<file path="src/rtl/dl_report_collector_pkg.sv">
// Shared types and widths for the deadlock report collector.
package dl_report_collector_pkg;

    localparam int CNT_W   = 8;
    localparam int COUNT_W = 6;

    typedef enum logic [2:0] {
        ST_IDLE,
        ST_ARMED,
        ST_COLLECT,
        ST_REPORT,
        ST_LATCHED
    } dl_state_e;

endpackage

</file>
<file path="src/rtl/dl_report_collector_onehot.sv">
// Lowest-set-bit one-hot encoder; yields zero when no bit is set.
module dl_lowest_onehot #(
    parameter int WIDTH = 3
) (
    input  logic [WIDTH-1:0] vec_i,
    output logic [WIDTH-1:0] onehot_o
);

    // Two's-complement trick: x & -x isolates the least significant set bit.
    assign onehot_o = vec_i & (~vec_i + WIDTH'(1));

endmodule

</file>
<file path="src/rtl/dl_report_collector.sv">
// Collects per-process deadlock flags, confirms a candidate, accumulates the chain and hands one report to the log sink.
// state   | meaning
// IDLE    | waiting for any local deadlock flag
// ARMED   | origin chosen, confirming it persists
// COLLECT | deadlock declared, accumulating participants
// REPORT  | report offered to sink
// LATCHED | report delivered, frozen until reset
module dl_report_collector
    import dl_report_collector_pkg::*;
#(
    parameter int PROC_NUM       = 3,
    parameter int CONFIRM_CYCLES = 4
) (
    input  logic                clock,
    input  logic                reset,
    input  logic [PROC_NUM-1:0] dl_in_vec,
    output logic                dl_detect_out,
    output logic [PROC_NUM-1:0] origin,
    output logic                token_clear,
    output logic [PROC_NUM-1:0] chain_vec,
    output logic [COUNT_W-1:0]  chain_count,
    output logic                report_valid,
    input  logic                report_ready
);

    localparam logic [CNT_W-1:0] CONF = CNT_W'(CONFIRM_CYCLES);

    dl_state_e            state_q;
    logic [CNT_W-1:0]     cnt_q;
    logic                 detect_q;
    logic [PROC_NUM-1:0]  origin_q;
    logic                 token_clear_q;
    logic [PROC_NUM-1:0]  chain_q;
    logic [COUNT_W-1:0]   count_q;
    logic [COUNT_W-1:0]   count_d;
    logic                 valid_q;
    logic [PROC_NUM-1:0]  lowest;

    dl_lowest_onehot #(.WIDTH(PROC_NUM)) u_lowest (
        .vec_i    (dl_in_vec),
        .onehot_o (lowest)
    );

    always_comb begin
        count_d = '0;
        for (int i = 0; i < PROC_NUM; i++) begin
            count_d = count_d + COUNT_W'(chain_q[i]);
        end
    end

    always_ff @(posedge clock or negedge reset) begin
        if (!reset) begin
            state_q       <= ST_IDLE;
            cnt_q         <= '0;
            detect_q      <= 1'b0;
            origin_q      <= '0;
            token_clear_q <= 1'b0;
            chain_q       <= '0;
            count_q       <= '0;
            valid_q       <= 1'b0;
        end else begin
            token_clear_q <= 1'b0;
            count_q       <= count_d;
            case (state_q)
                ST_IDLE: begin
                    if (|dl_in_vec) begin
                        origin_q <= lowest;
                        cnt_q    <= '0;
                        state_q  <= ST_ARMED;
                    end
                end
                ST_ARMED: begin
                    if ((dl_in_vec & origin_q) == '0) begin
                        token_clear_q <= 1'b1;
                        origin_q      <= '0;
                        chain_q       <= '0;
                        cnt_q         <= '0;
                        state_q       <= ST_IDLE;
                    end else if (cnt_q + CNT_W'(1) == CONF) begin
                        detect_q <= 1'b1;
                        chain_q  <= dl_in_vec | origin_q;
                        cnt_q    <= '0;
                        state_q  <= ST_COLLECT;
                    end else begin
                        cnt_q <= cnt_q + CNT_W'(1);
                    end
                end
                ST_COLLECT: begin
                    // The extra cycle after the last OR lets chain_count settle before REPORT.
                    if (cnt_q != CONF) begin
                        chain_q <= chain_q | dl_in_vec;
                        cnt_q   <= cnt_q + CNT_W'(1);
                    end else begin
                        valid_q <= 1'b1;
                        state_q <= ST_REPORT;
                    end
                end
                ST_REPORT: begin
                    if (report_ready) begin
                        valid_q <= 1'b0;
                        state_q <= ST_LATCHED;
                    end
                end
                ST_LATCHED: begin
                end
                default: state_q <= ST_IDLE;
            endcase
        end
    end

    assign dl_detect_out = detect_q;
    assign origin        = origin_q;
    assign token_clear   = token_clear_q;
    assign chain_vec     = chain_q;
    assign chain_count   = count_q;
    assign report_valid  = valid_q;

endmodule

</file>
<file path="config.mk">
export PLATFORM = ihp-sg13g2
export DESIGN_NAME = dl_report_collector
export DESIGN_NICKNAME = d
export VERILOG_FILES = /design/src/rtl/dl_report_collector_pkg.sv /design/src/rtl/dl_report_collector_onehot.sv /design/src/rtl/dl_report_collector.sv
export SDC_FILE = /design/constraint.sdc
export NUM_CORES = 1
export LEC_CHECK = 0
export BUFFER_PORTS_ARGS = -buffer_cell sg13g2_buf_2
export CORE_MARGIN = 24
export CORE_UTILIZATION = 25
export CTS_BUF_LIST = sg13g2_buf_8
export DETAILED_ROUTE_END_ITERATION = 16
export PLACE_DENSITY_LB_ADDON = 0.05
export SLEW_MARGIN = 20
export SYNTH_ARGS = -nofsm -noshare
export SYNTH_HDL_FRONTEND = slang
export SYNTH_SLANG_ARGS = --single-unit
</file>
<file path="constraint.sdc">
create_clock -name clock -period 1.35 [get_ports clock]
set_clock_uncertainty 0.2 [all_clocks]
set_input_delay 0.27 -clock clock [delete_from_list [all_inputs] [get_ports clock]]
set_output_delay 0.27 -clock clock [all_outputs]
set_load 0.02 [all_outputs]
</file>
==> results.txt, run 1 <==
CP Max Fanout - 3
DPL Wire Length - 4320 um
Die area - 21900 um2
Mapped Area - 2510 um2
WL Metal2 - 2830 um
Die Y - 148 um
Worst-path clk slew - 0.03 ns
Min-Delay Path Depth - 1
Leak - 418 nW
Die width - 148 um
Vias per Instance - 6.37
DR iter-0 viols - 51
Compound-Gate Fraction of Synth Area - 13.5%
VDD IR max - 0.00504 V
First-pass GRT wire length - 8610 um
CP required - 1.17 ns
Final #Nets - 217
Top-area cell type share of the netlist area - 43.0%
Most common library cells after synthesis - dfrbpq_1 (22), nand3_1 (15), nand4_1 (15)
Sw power - 0.000834 W
Number of core rows - 25
Int Pwr - 0.00178 W
Cell Count Post-Placement - 204
WS Path Type - flop to flop
Area Growth Syn to Fin - 15.9%
CP startpoint kind - flop
Slew @ Worst Pin - 0.239 ns
# diodes - 0
Tcrit/Tclk final - 94.6%
Fill count - 647
Vias in the first global route - 1337
Max-Cap Viols - 0
Tmin final - 1.28 ns
Cell variety after synth - 34
Combinational share of power - 35.2%
Clock root buffer - buf_8
CP Capture Type - flop
FF+latch area - 1080 um2
Largest net degree at the start of global routing - 9
Util after Layout - 30.8%
Synthesized area per cell - 15.0 um2
Max Slew Vio Count - 0
DR WL Metal3 - 2560 um
Post-synthesis sequential area ratio - 43.0%
ANT nets after route - 0
# setup viols final - 0
# Taps - 0
Share of cells above drive strength 1 - 17.5%
# hold bufs at CTS - 0
Primary FF master, synth - dfrbpq_1
CTS Sinks - 22
Num CTS Buffers - 5
Ports - 21
Worst skew pair latency - 0.14 ns
Post-synthesis xor/xnor area fraction - 1.16%
DR WL/cell - 25.9 um
Yosys warning count - 1
Core box area - 9430 um2
Simple-Gate Fraction of Synth Area - 31.5%
Reg2reg path depth - 5
Sequential power share - 47.4%
Crit path cell chain - nor4_1 -> nand4_1 -> buf_1 -> a21oi_1 -> o21ai_1
Via count - 1344
Cell Pwr Density - 900 nW/um2
Slowest stage delay, CP - 0.24 ns
Fin. Hold Viols - 0
Finished Layout Cells - 211
Clock Power Share - 17.3%
Gr usage total - 3.51%
Drt first pass iters - 5
H-tree depth - 2
Gate Count Post-Synth - 167
Crit-path slowest cell - nor4_1
RSZ-0062 raised after global routing - no
Max Fclk - 783 MHz
TNS Setup - 0 ns
Remaining DRCs - 0
Synth area leader - dfrbpq_1
Multiplexer share of the synthesized area - 1.45%
Max Root-Sink Buffers - 2
Slew headroom - 90.5%
Top post-synthesis cells by area - dfrbpq_1 (43%), nand4_1 (6.5%), nand3_1 (5.4%)
Initial core utilization - 26.6%
WL final - 5460 um
Multi-input logic area - 1200 um2
Worst Hold Class - flop to flop
CTS tree - done
Total gr overflow - 0
Status - completed
Main combinational cell family by area after synthesis - simple AND/OR/NAND/NOR gates
CP arrival - 1.09 ns
Total power - 0.00261 W
Top sig layer - Metal4
Most frequent cell after synthesis - dfrbpq_1
Switching Fraction - 31.9%
Yosys reg bits - 22
Initial antenna violation count - 0
Port buffer count - 16
Metal4 WL post-DR - 79 um
Max-fanout violation count - 0
Routability congestion estimate - 0.480
cell families after synthesis:
kind of cell,count (synthesis)
muxes,2
DFF,22
AOI/OAI and AO/OA,34
xor gates and xnor gates,2
and+or+nand+nor,80
buffers and inverters,26
other,1
routing by layer:
layer	global-route usage, %	vias to the layer above
Metal1	-	706
Metal2	8.42	620
Metal3	5.91	18
Metal4	0	0
Metal5	0	-
cells in the final DEF (no fill, tap or decap), types with 2 or more instances in the layout:
master and count:
nand4_1 15, or2_1 5, buf_8 5, xnor2_1 2
a221oi_1 2, nand2_1 9, and2_1 3, mux2_1 2
tielo 4, nand2_2 2, buf_1 23, buf_4 3
and4_2 3, dfrbpq_1 21, buf_2 20, or3_1 2
a21o_1 4, a22oi_1 3, nor2_1 7, a21oi_1 12
nor4_1 4, nand3_1 15, nor3_1 8, inv_1 15
o21ai_1 13
final cells by class:
type / instances / area share, %
Sequential cell: 22 / 37.2
Tie cell: 4 / 1.00
Clock buffer: 5 / 4.06
Timing Repair Buffer: 46 / 13.5
Clock inverter: 2 / 0.375
Multi-Input combinational cell: 118 / 41.2
Inverter: 14 / 2.69
critical path: cells and delay by family (launching register included):
family / cells / cell delay, ns
DFF: 1 / 0.20
buffers and inverters: 1 / 0.11
and+or+nand+nor: 2 / 0.40
AOI/OAI and AO/OA: 2 / 0.25
state kept, by name (all words and copies together) (netlist names):
register       cells
cnt_q              8
chain_vec          3
origin             3
state_q            3
chain_count        2
dl_detect_out      1
report_valid       1
token_clear        1
per-stage QoR:
step / hold WS (ns) / instance area, um2 / setup WS [ns]
global route: 0.0961 / 2900 / 0.000337
detailed placement: 0.0753 / 2770 / -0.0392
finish: 0.0791 / 2900 / 0.0728
global placement: 0.0740 / 2770 / -0.0187
CTS: 0.0833 / 2890 / 0.0632
floorplan: 0.128 / 2530 / 0.137
final timing paths:
kind	start	endpoint	slack [ns]
max	cnt_q[3]$_DFFE_PN0P_	chain_vec[1]$_DFFE_PN0P_	0.07
min	dl_detect_out$_DFFE_PN0P_	dl_detect_out$_DFFE_PN0P_	0.08
max reg2reg	cnt_q[3]$_DFFE_PN0P_	chain_vec[1]$_DFFE_PN0P_	0.07
min reg2reg	dl_detect_out$_DFFE_PN0P_	dl_detect_out$_DFFE_PN0P_	0.08
max in group asynchronous	reset	chain_vec[0]$_DFFE_PN0P_	0.57
min in group asynchronous	reset	dl_detect_out$_DFFE_PN0P_	0.18
repair_timing:
| item | in CTS | in global routing |
|---|---|---|
| gates resized for setup | 0 | 3 |
| setup buffers | 0 | 0 |
| endpoints found under the setup margin | 0 | 3 |
power groups by stage:
stage               registers [W]  clock network [W]  logic, W
floorplan                 0.00128                  0  0.000568
global placement          0.00125                  0  0.000920
detailed placement        0.00125                  0  0.000914
CTS                       0.00124           0.000468  0.000921
global route              0.00126           0.000498   0.00102
finish                    0.00124           0.000453  0.000920
No activity file was read; power rests on OpenSTA's default activity.
==> run 2, diff against run 1 <==
Settings changed: CORE_UTILIZATION 25 to 58.
==> run 2 against run 1 <==
  * Worst hold slack better by 0.027 ns
  * Power is 1.3% lower
  * Non-clock buffer count is 9 lower
  * Cell area is 2.7% lower
  * Die area is 41% lower
  * Sequential power hardly changed
  * Register-to-register slack better by 0.03 ns
  * Critical path depth stayed put
  * Wire length is 6.3% lower
  * Cell count is 4.3% lower
  * Critical endpoint is now cnt_q[6]$_DFFE_PN0P_
==> results.txt, run 2 (synthesized netlist as in run 1, its figures left out) <==
Tcrit/Tclk final - 92.4%
FF+latch area - 1080 um2
CP Capture Type - flop
Initial core utilization - 63.5%
Worst-path clk slew - 0.03 ns
# Taps - 0
WS Path Type - flop to flop
VDD IR max - 0.00652 V
Ports - 21
Util after Layout - 71.5%
Die area - 12900 um2
CTS tree - done
Most frequent cells in the layout - dfrbpq_1 (21), buf_2 (20), buf_1 (17)
RSZ-0062 raised after global routing - no
R2r startpoint - cnt_q[7]$_DFFE_PN0P_
Crit path capture - cnt_q[6]$_DFFE_PN0P_
Leak - 84.7 nW
Cell Pwr Density - 913 nW/um2
WL Metal2 - 2530 um
Max Fclk - 802 MHz
Placed inst area - 2680 um2
Max Slew Vio Count - 0
DR WL Metal3 - 2230 um
Final #Nets - 208
First-pass GRT wire length - 8160 um
Die Y - 114 um
Slew headroom - 88.9%
Cell Count Post-Placement - 194
Via count - 1390
Status - completed
Initial antenna violation count - 0
Slowest stage delay, CP - 0.25 ns
# diodes - 0
Clock root buffer - buf_8
CTS Sinks - 22
Worst Hold Class - flop to flop
R2R Path End - cnt_q[6]$_DFFE_PN0P_
Reg2reg path depth - 5
Largest net degree at the start of global routing - 9
Tmin final - 1.25 ns
Setup slack, reg-to-reg - 0.10 ns
Final instance area - 2820 um2
Share of cells above drive strength 1 - 17.8%
CP required - 1.17 ns
Number of core rows - 16
Area Growth Syn to Fin - 12.7%
Num CTS Buffers - 5
Max-Cap Viols - 0
Most common cell after layout, fill and taps aside - dfrbpq_1
Max reg flops - 8
Finished Layout Cells - 202
Fin Hold WS - 0.106 ns
Port buffer count - 16
Core box area - 3950 um2
Worst skew pair latency - 0.14 ns
Drt first pass iters - 4
Start point of the critical path - cnt_q[7]$_DFFE_PN0P_
Crit-path slowest cell - and4_2
Routability congestion estimate - 0.503
Fill count - 196
ANT nets after route - 0
Reg with most FFs - cnt_q
Metal4 WL post-DR - 343 um
Max Root-Sink Buffers - 2
Crit path cell chain - nor4_2 -> and4_2 -> buf_1 -> o21ai_1 -> nand3_1
Vias in the first global route - 1321
CP Max Fanout - 5
Fin. Hold Viols - 0
DPL Wire Length - 3980 um
WL final - 5120 um
Max-fanout violation count - 0
Total gr overflow - 0
TNS Setup - 0 ns
Die width - 114 um
Remaining DRCs - 0
DR iter-0 viols - 223
CP arrival - 1.07 ns
Gr usage total - 5.70%
CP startpoint kind - flop
Multi-input logic area - 1200 um2
# setup viols final - 0
Vias per Instance - 6.88
H-tree depth - 2
Slew @ Worst Pin - 0.277 ns
DR WL/cell - 25.4 um
## run 2: cell types whose count changed in the layout (fill, tap and decap cells not counted), sizes merged
cell  delta
buf      -9
## run 2: layer usage
metal | track usage [%] | share of wire, %
Metal4 | 0.112 | 6.7
Metal3 | 8.65 | 44
Metal2 | 14.8 | 49
Metal5 | 0 | 0.39
## run 2: stage by stage
stage          power (W)  setup slack, ns
6_report         0.00258            0.103
5_1_grt          0.00271          0.00103
4_1_cts          0.00257           0.0678
3_5_place_dp     0.00212          0.00925
3_3_place_gp     0.00208           0.0413
2_1_floorplan    0.00185            0.137
## run 2: worst min-delay path by stage
stage | start | endpoint | slack (ns) | depth (start not counted)
2_1_floorplan | dl_detect_out$_DFFE_PN0P_ | dl_detect_out$_DFFE_PN0P_ | 0.13 | 1
3_3_place_gp | dl_detect_out$_DFFE_PN0P_ | dl_detect_out$_DFFE_PN0P_ | 0.07 | 1
3_5_place_dp | dl_detect_out$_DFFE_PN0P_ | dl_detect_out$_DFFE_PN0P_ | 0.1 | 1
4_1_cts | dl_detect_out$_DFFE_PN0P_ | dl_detect_out$_DFFE_PN0P_ | 0.11 | 1
5_1_grt | dl_detect_out$_DFFE_PN0P_ | dl_detect_out$_DFFE_PN0P_ | 0.12 | 1
6_report | dl_detect_out$_DFFE_PN0P_ | dl_detect_out$_DFFE_PN0P_ | 0.11 | 1
## run 2: timing repair
item	CTS	global route
hold buffers	0	0
setup buffers	0	1
setup endpoints to repair	0	8
gates resized for setup	0	4
## run 2: cell type report
class / count / share of cell area [%]
clock inverter: 2 / 0.386
clock buffer: 5 / 4.18
tie: 4 / 1.03
sequential: 22 / 38.2
multi-input combinational: 118 / 42.6
inverter: 14 / 2.76
timing repair buffer: 37 / 10.8
## run 2: worst max-delay path: cells and delay by family (launching register included)
kind,cells,cell delay [ns]
AND/OR/NAND/NOR,3,0.47
flip-flops,1,0.22
buffers and inverters,1,0.14
AO/OA/AOI/OAI,1,0.10
## run 2: power by group
group / internal [W] / switching [W]
Sequential: 0.00113 / 0.000115
Combinational: 0.000340 / 0.000546
Clock: 0.000278 / 0.000172
==> run 3, diff against run 2 <==
Settings changed: ABC_AREA from default to 1, CORE_AREA from default to 24 24 87 90, CORE_MARGIN 24 to default, CORE_UTILIZATION 58 to default, DIE_AREA from default to 0 0 111 114, PLACE_DENSITY from default to 0.86, PLACE_DENSITY_LB_ADDON 0.05 to default.
==> run 3 against run 2 <==
  * The flow now finishes with violations (setup timing)
  * Combinational power is 95% lower
  * Setup slack worse by 0.13 ns
  * Area after synthesis is 11% lower
  * First-iteration DRC count is 26% lower
  * Cell count is 3.5% higher
  * Cell area is 0.51% lower
  * Worst hold slack worse by 0.014 ns
  * Sequential share of layout area is 0.46 points higher
  * Highest routed layer is now Metal4
==> results.txt, run 3 <==
Ports - 21
Max Slew Vio Count - 0
Routability congestion estimate - 0.500
CP top delay family - simple AND/OR/NAND/NOR gates
Most common cell after layout, fill and taps aside - buf_1
Most common library cells after synthesis - nand2_1 (32), dfrbpq_1 (22), inv_1 (17)
Tmin final - 1.37 ns
WS Path Type - flop to flop
Fin. Hold Viols - 0
DR WL/cell - 21.8 um
Metal4 WL post-DR - 424 um
CTS Sinks - 22
Slowest stage delay, CP - 0.22 ns
Core box area - 3800 um2
Die Y - 114 um
CP arrival - 1.20 ns
Gr usage total - 5.02%
TNS Setup - -0.112 ns
Drt first pass iters - 4
Remaining DRCs - 0
Placed inst area - 2530 um2
Most frequent cell after synthesis - nand2_1
First-pass GRT wire length - 6990 um
Vias in the first global route - 1184
CP Capture Type - flop
Cell Pwr Density - 484 nW/um2
Total gr overflow - 0
Max-Cap Viols - 0
Max Root-Sink Buffers - 2
Leak - 81.3 nW
Largest net degree at the start of global routing - 9
Cell variety after synth - 26
Initial core utilization - 58.4%
# hold bufs at CTS - 0
# diodes - 0
CP required - 1.17 ns
Finished Layout Cells - 209
Die width - 111 um
Slew headroom - 89.7%
CTS tree - done
VDD IR max - 0.00505 V
CP Max Fanout - 3
Slew @ Worst Pin - 0.257 ns
Multi-input logic area - 1060 um2
Synthesized area per cell - 14.3 um2
WL final - 4560 um
Fill count - 164
Gate Count Post-Synth - 155
Status - finished with violations
Reg with most FFs - cnt_q
DPL Wire Length - 3320 um
Failing checks - setup timing
Post-Place Worst Slack - -0.0452 ns
DR WL Metal3 - 1830 um
Crit path cell chain - buf_1 -> or2_2 -> nor3_2 -> nor2_1 -> nor3_1 -> nand3_1 -> nand2_2
Crit-path slowest cell - nor3_1
Clock root buffer - buf_8
Max reg flops - 8
RSZ-0062 raised after global routing - yes
Yosys warning count - 1
DR iter-0 viols - 165
Mapped Area - 2220 um2
Cell Count Post-Placement - 193
# setup viols final - 6
# Taps - 0
Worst-path clk slew - 0.03 ns
Yosys reg bits - 22
Post-synthesis sequential area ratio - 48.5%
Final #Nets - 215
Max Fclk - 728 MHz
Num CTS Buffers - 5
Share of cells above drive strength 1 - 29.7%
Total power - 0.00136 W
Top-area cell type share of the netlist area - 48.5%
Worst Hold Class - flop to flop
FF+latch area - 1090 um2
Most frequent cells in the layout - buf_1 (27), nand2_1 (25), buf_2 (20), inv_1 (17), dfrbpq_1 (17)
Final instance area - 2810 um2
CP bufs+invs - 1
H-tree depth - 2
Post-route setup slack - -0.0237 ns
Area Growth Syn to Fin - 26.5%
Via count - 1225
Worst skew pair latency - 0.14 ns
Port buffer count - 16
Number of core rows - 16
Top post-synthesis cells by area - dfrbpq_1 (49%), nand2_1 (10%), o21ai_1 (5.3%)
Primary FF master, synth - dfrbpq_1
Max-fanout violation count - 0
CP startpoint kind - flop
Tcrit/Tclk final - 102%
WL Metal2 - 2300 um
Initial antenna violation count - 0
Die area - 12700 um2
Vias per Instance - 5.86
ANT nets after route - 0
Synth area leader - dfrbpq_1
## run 3: timing repair
item                       in CTS  in global routing
setup endpoints to repair       7                 17
gates resized for setup         5                 18
pin swaps                       6                  7
setup buffers                   6                  4
## run 3: worst reg2reg max path, delay by kind of cell, from the launching register on
kind,cells,stage delay (ns)
buf+inv,1,0.07
flops,1,0.19
simple gates,6,0.80
## run 3: area by class of cell
class / instances / area share, %
sequential: 22 / 38.7
multi-input combinational: 110 / 37.7
timing repair buffer: 48 / 14.3
clock buffer: 5 / 4.20
inverter: 18 / 3.68
tie: 4 / 1.03
clock inverter: 2 / 0.388
## run 3: routing by layer
metal / up-vias / share of wire (%) / global-route usage, %
Metal3: 70 / 40 / 7.27
Metal5: - / 0 / 0
Metal2: 530 / 51 / 13.3
Metal1: 625 / - / -
Metal4: 0 / 9.3 / 0.386
## run 3: logic make-up after synthesis
kind of cell / share of synthesized area [%]
AOI/OAI and AO/OA: 10.0
buffers and inverters: 5.80
other: 0.327
xor gates and xnor gates: 2.61
and+or+nand+nor: 32.7
DFF: 48.5
## run 3: final timing paths
check | from | end | slack, ns | cells past startpoint
setup / recovery | cnt_q[0]$_DFFE_PN0P_ | state_q[0]$_DFFE_PN0P_ | -0.02 | 7
hold / removal | report_valid$_DFFE_PN0P_ | report_valid$_DFFE_PN0P_ | 0.09 | 2
setup reg to reg | cnt_q[0]$_DFFE_PN0P_ | state_q[0]$_DFFE_PN0P_ | -0.02 | 7
hold reg to reg | report_valid$_DFFE_PN0P_ | report_valid$_DFFE_PN0P_ | 0.09 | 2
max in group asynchronous | reset | chain_count[1]$_DFF_PN0_ | 0.58 | 2
min in group asynchronous | reset | origin[2]$_DFFE_PN0P_ | 0.17 | 1
## run 3: per-stage QoR
step	util (%)	hold WS, ns
3_3_place_gp	66.5	0.0728
4_1_cts	71.4	0.0936
6_report	73.9	0.0918
3_5_place_dp	66.5	0.0902
2_1_floorplan	-	0.0679
5_1_grt	73.9	0.125
## run 3: power breakdown
group / internal [W] / switching, W
clock network: 0.000277 / 0.000163
registers: 0.000868 / 0.00000375
logic: 0.0000155 / 0.0000316
